===== config.mk =====
export PLATFORM = asap7
export DESIGN_NAME = mem_port_arbiter
export DESIGN_NICKNAME = d
export VERILOG_FILES = /design/src/rtl/mem_port_arbiter.sv
export SDC_FILE = /design/constraint.sdc
export NUM_CORES = 1
export LEC_CHECK = 0
export BUFFER_PORTS_ARGS = -buffer_cell BUFx3_ASAP7_75t_R
export CAP_MARGIN = 20
export CORE_AREA = 1 1 23.8 24
export CORNER = TC
export CTS_CLUSTER_DIAMETER = 5
export DETAILED_ROUTE_END_ITERATION = 7
export DIE_AREA = 0 0 24.8 25
export PLACE_DENSITY = 0.95
export REMOVE_ABC_BUFFERS = 1
export SLEW_MARGIN = 20
export SYNTH_ARGS = -nofsm -noshare
export SYNTH_HDL_FRONTEND = slang
export SYNTH_SLANG_ARGS = --single-unit
export TNS_END_PERCENT = 30

===== constraint.sdc =====
# times in ps, capacitances in fF
create_clock -name clk -period 467 [get_ports clk]
set_clock_uncertainty 10 [all_clocks]
set_input_delay 23.35 -clock clk [delete_from_list [all_inputs] [get_ports clk]]
set_output_delay 23.35 -clock clk [all_outputs]
set_load 3 [all_outputs]

===== src/rtl/mem_port_arbiter.sv =====
// mem_port_arbiter: arbitrates two cache ports (0 = I-cache, 1 = D-cache) onto one
// shared main memory and sequences one block transaction at a time.
//
// Ports:
//   clk, rst_n                    clock (rising edge), asynchronous active-low reset
//   req0/1, isRead0/1             request (held until ack) and direction (1 = read)
//   addr0/1, wdata0/1             request byte address and write block
//   ack0/1, err0/1                one-cycle completion pulse, timeout flag with ack
//   readData                      read block, valid in the ack cycle, held until next ack
//   memReq, isMemRead             memory transaction active and its direction
//   memAddr, memWriteData         block-aligned address and write block, stable while memReq
//   memReady, memReadData         one-cycle memory completion and read block
//
// Configuration: define MEM_ARB_FIXED_PRIO_EN for strict priority (port 0 always wins
// contention); otherwise round-robin alternates under contention.
module mem_port_arbiter #(
    parameter int ADDR_W  = 10,
    parameter int BLOCK_W = 128,
    parameter int TIMEOUT = 15
) (
    input  logic               clk,
    input  logic               rst_n,
    input  logic               req0,
    input  logic               req1,
    input  logic               isRead0,
    input  logic               isRead1,
    input  logic [ADDR_W-1:0]  addr0,
    input  logic [ADDR_W-1:0]  addr1,
    input  logic [BLOCK_W-1:0] wdata0,
    input  logic [BLOCK_W-1:0] wdata1,
    output logic               ack0,
    output logic               ack1,
    output logic               err0,
    output logic               err1,
    output logic [BLOCK_W-1:0] readData,
    output logic               memReq,
    output logic               isMemRead,
    output logic [ADDR_W-1:0]  memAddr,
    output logic [BLOCK_W-1:0] memWriteData,
    input  logic               memReady,
    input  logic [BLOCK_W-1:0] memReadData
);
    localparam logic [1:0] IDLE = 2'd0, ISSUE = 2'd1, WAIT = 2'd2, RESP = 2'd3;
    localparam logic [ADDR_W-1:0] ADDR_MASK = {{(ADDR_W-4){1'b1}}, 4'b0};

    logic [1:0]         state;
    logic [7:0]         timer;
    logic               win;
    logic               last_grant;
    logic               aborted;
    logic               pick;
    logic [BLOCK_W-1:0] cap_data;

`ifdef MEM_ARB_FIXED_PRIO_EN
    assign pick = !req0;
`else
    // under contention the port that did not win last time goes next
    assign pick = (req0 && req1) ? !last_grant : req1;
`endif

    // the request fields are latched straight into the memory-side registers at
    // grant time, so later changes on the request inputs cannot leak through
    always_ff @(posedge clk or negedge rst_n) begin
        if (!rst_n) begin
            state        <= IDLE;
            timer        <= 8'd0;
            win          <= 1'b0;
            last_grant   <= 1'b1;
            aborted      <= 1'b0;
            cap_data     <= '0;
            ack0         <= 1'b0;
            ack1         <= 1'b0;
            err0         <= 1'b0;
            err1         <= 1'b0;
            readData     <= '0;
            memReq       <= 1'b0;
            isMemRead    <= 1'b1;
            memAddr      <= '0;
            memWriteData <= '0;
        end else begin
            ack0 <= 1'b0;
            ack1 <= 1'b0;
            err0 <= 1'b0;
            err1 <= 1'b0;
            case (state)
                IDLE: if (req0 || req1) begin
                    win          <= pick;
                    isMemRead    <= pick ? isRead1 : isRead0;
                    memAddr      <= (pick ? addr1 : addr0) & ADDR_MASK;
                    memWriteData <= pick ? wdata1 : wdata0;
                    state        <= ISSUE;
                end
                ISSUE: begin
                    memReq  <= 1'b1;
                    timer   <= 8'd0;
                    aborted <= 1'b0;
                    state   <= WAIT;
                end
                WAIT: if (memReady) begin
                    if (isMemRead) cap_data <= memReadData;
                    state <= RESP;
                end else if (timer == 8'(TIMEOUT - 1)) begin
                    aborted <= 1'b1;
                    state   <= RESP;
                end else begin
                    timer <= timer + 8'd1;
                end
                default: begin
                    memReq     <= 1'b0;
                    ack0       <= !win;
                    ack1       <= win;
                    err0       <= !win && aborted;
                    err1       <= win && aborted;
                    if (isMemRead) readData <= aborted ? '0 : cap_data;
                    last_grant <= win;
                    state      <= IDLE;
                end
            endcase
        end
    end
endmodule


==> out/summary.txt <==
First-pass GRT wire length = 16900 µm
Nets@finish = 4373
Leading area contributor after synthesis = DFFASRHQNx1
FF+latch count, synth = 409
Routed WL per cell = 3.56 µm
Setup violators final = 0
Slew HR = 30.4%
Total Neg Setup Slack = 0 ps
Clock share of power = 19.1%
Ys Warns = 1
Mapped cell area = 292 µm²
Static leakage = 353 nW
CTS tree = built
Sw Ratio = 40.8%
Via count = 34500
Core ar. = 516 µm²
Hold Path Class = primary input to flip-flop
Crit path launch type = flip-flop
Worst-Skew Late Latency = 99 ps
Area after DPL = 362 µm²
Syn Area/Cell = 0.148 µm²
Die area = 620 µm²
Fin crit period = 432 ps
Synth unique cells = 31
P_int = 4.23 mW
Seq/Total Area, Yosys = 53.1%
Max Root-Sink Buffers = 3
RePlAce Congestion = 0.626
Share of the synthesized area in the top cell type = 53.1%
Cell count after synthesis = 1970
Vias in the first global route = 27200
TritonRoute pass-1 iters = 5
Total routed wirelength = 14800 µm
Worst-Margin Slew = 223 ps
Worst VDD drop = 6.09 mV
Root Driver = BUFx8
H-tree Lvls = 2
Arrival @ worst endpoint = 509 ps
DRC = 0
Power density over the cells = 15600 nW/µm²
Die height = 25 µm
Clock transition at path regs = 14 ps
I/O pin cnt = 683
Buffers added on ports = 670
Num CTS Buffers = 46
Total length of routed M3 wires = 6900 µm
Fmax = 2320 MHz
WS Path Type = flip-flop to flip-flop
Crit path max fanout = 75
Synth top area cells = DFFASRHQNx1, OA211x2, OAI21x1
Area grow syn2layout = 57.1%
Slew Limit Fails = 0
Main synth FF type = DFFASRHQNx1
Vias per inst = 8.28
Die Span X = 24.8 µm
Antenna Nets Post-Route = 0
Status = finished clean
# fillers = 1028
Iteration-0 DRC Markers = 1322
Share of cells above drive strength 1 = 54.4%
CP required = 544 ps
Finished Cell Area = 459 µm²
Final HPWL DP = 5950 µm
Reg power frac = 32.0%
Num rows = 84
Fin crit share = 92.5%
GR Overflow Total = 0
M2 wire length = 2950 µm
GRT Overall Usage = 22.2%
Wire length on M4 = 3470 µm
TritonCTS Sinks = 409
Number of setup buffers added after CTS = 0
Fraction of registers with async set/reset = 100%
WHS Path Cells = 5
Logic pwr share = 48.9%
Fin. Hold Viols = 0
Unrepaired setup endpoints after global routing = false
Crit end category = flip-flop
Pin count of the biggest net entering global routing = 150
Ant diodes = 0
Initial Util = 56.7%
Cell count of the worst reg-to-reg path = 6
Max cap viols = 0
P_sw = 2.92 mW
## flip-flops by register name, summed over array words and instances, names as in the netlist, 2 cells and up
name          flops
timer             8
memWriteData    128
state             2
readData        128
cap_data        128
memAddr           6
## layout by cell type, fill, tap and decap left out, types with 2 or more instances in the layout
cell type	count
INVx1	276
INVx6	5
BUFx8	9
CKINVDCx10	2
BUFx3	692
OA211x2	138
TIELOx1	4
OAI22x1	2
AO221x1	2
AO21x1	164
OR4x1	4
NOR2x1	132
OAI21x1	132
BUFx6f	13
AND2x2	6
TIEHIx1	409
AND3x1	3
OR3x1	135
CKINVDCx5p33	5
CKINVDCx6p67	2
BUFx10	4
OR5x1	3
BUFx24	5
CKINVDCx8	3
NAND2x1	142
BUFx2	988
DFFASRHQNx1	409
BUFx16f	44
INVx3	6
AO21x2	100
INVx5	5
AOI21x1	3
OR2x2	3
OA21x2	139
XOR2x2	2
INVx8	2
## Yosys cell counts (all sizes together), types with 2 or more instances
cell       number
AND3            3
AND2            6
AOI21           3
OA211         138
NAND2         142
XOR2            2
OR2             3
BUF           166
NOR2          132
OAI22           2
OR4             4
OR3           135
OA21          139
INV           280
OR5             3
OAI21         132
AO21          264
DFFASRHQN     409
AO221           2
## area by class of cell
| type | count | area (µm²) | area share [%] |
|---|---|---|---|
| Clock inverter | 29 | 5.86 | 1.28 |
| Multi-Input combinational cell | 1113 | 109 | 23.8 |
| Tie cell | 413 | 18.1 | 3.94 |
| Sequential cell | 409 | 155 | 33.8 |
| Clock buffer | 57 | 16.4 | 3.57 |
| Inverter | 280 | 12.4 | 2.69 |
| Tap cell | 168 | 4.90 | 1.07 |
| Timing Repair Buffer | 1699 | 137 | 29.8 |
## cell families (layout without fill, tap and decap cells)
group                  Yosys count  after routing  synth area share [%]
XOR/XNOR                         2              2                 0.110
buffers and inverters          446           2065                  9.48
AO/OA/AOI/OAI                  682            682                  24.4
flip-flops                     409            409                  53.1
AND/OR/NAND/NOR                429            429                  12.9
other                            2            413                0.0299
## power groups by stage
stage	clock (mW)	sequential [mW]	combinational (mW)
6_report	1.37	2.28	3.50
2_1_floorplan	0	2.15	2.04
3_5_place_dp	0	2.18	2.66
4_1_cts	1.31	2.17	3.07
5_1_grt	1.38	2.28	3.52
3_3_place_gp	0	2.16	2.61
## layer usage
metal,vias up,share of wire [%],GRT usage (%)
M3,6516,46,45.6
M2,16500,20,42.8
M5,71,9.8,9.25
M6,12,0.26,0
M4,1356,23,12.2
M7,-,0.28,0
M1,10100,-,-
## critical path, stage by stage (launching register included)
cell	delay [ps]
DFFASRHQNx1	108
INVx4	30
AND4x1	72
BUFx6f	59
NOR2x1	37
AO21x2	35
BUFx2	22
## metrics by stage
stage                     utilization [%]  hold slack [ps]  power (mW)  setup WS, ps  std cells
after global placement               70.3             31.3        4.77           112       3089
after global routing                 89.0           -0.512        7.18          41.1       4168
after detailed placement             70.3             31.8        4.84           105       3089
after CTS                            83.6            -43.0        6.55          81.7       3812
after floorplan                         -            -13.3        4.19          -701       2215
final                                89.0             3.26        7.15          35.1       4168
## worst paths after layout
kind	startpoint	to	slack, ps
min in group asynchronous	rst_n	cap_data[18]	8
setup / recovery	state[1]	cap_data[23]	35
setup reg to reg	state[1]	cap_data[23]	35
hold / removal	wdata1[65]	memWriteData[65]	3
hold reg to reg	readData[84]	readData[84]	46
max in group asynchronous	rst_n	memWriteData[36]	231
## what timing repair did
item | 4_1_cts | 5_1_grt
setup endpoints to repair | 0 | 0
hold buffers | 637 | 351
hold endpoints to repair | 421 | 203
(Power assumes the default switching activity.)
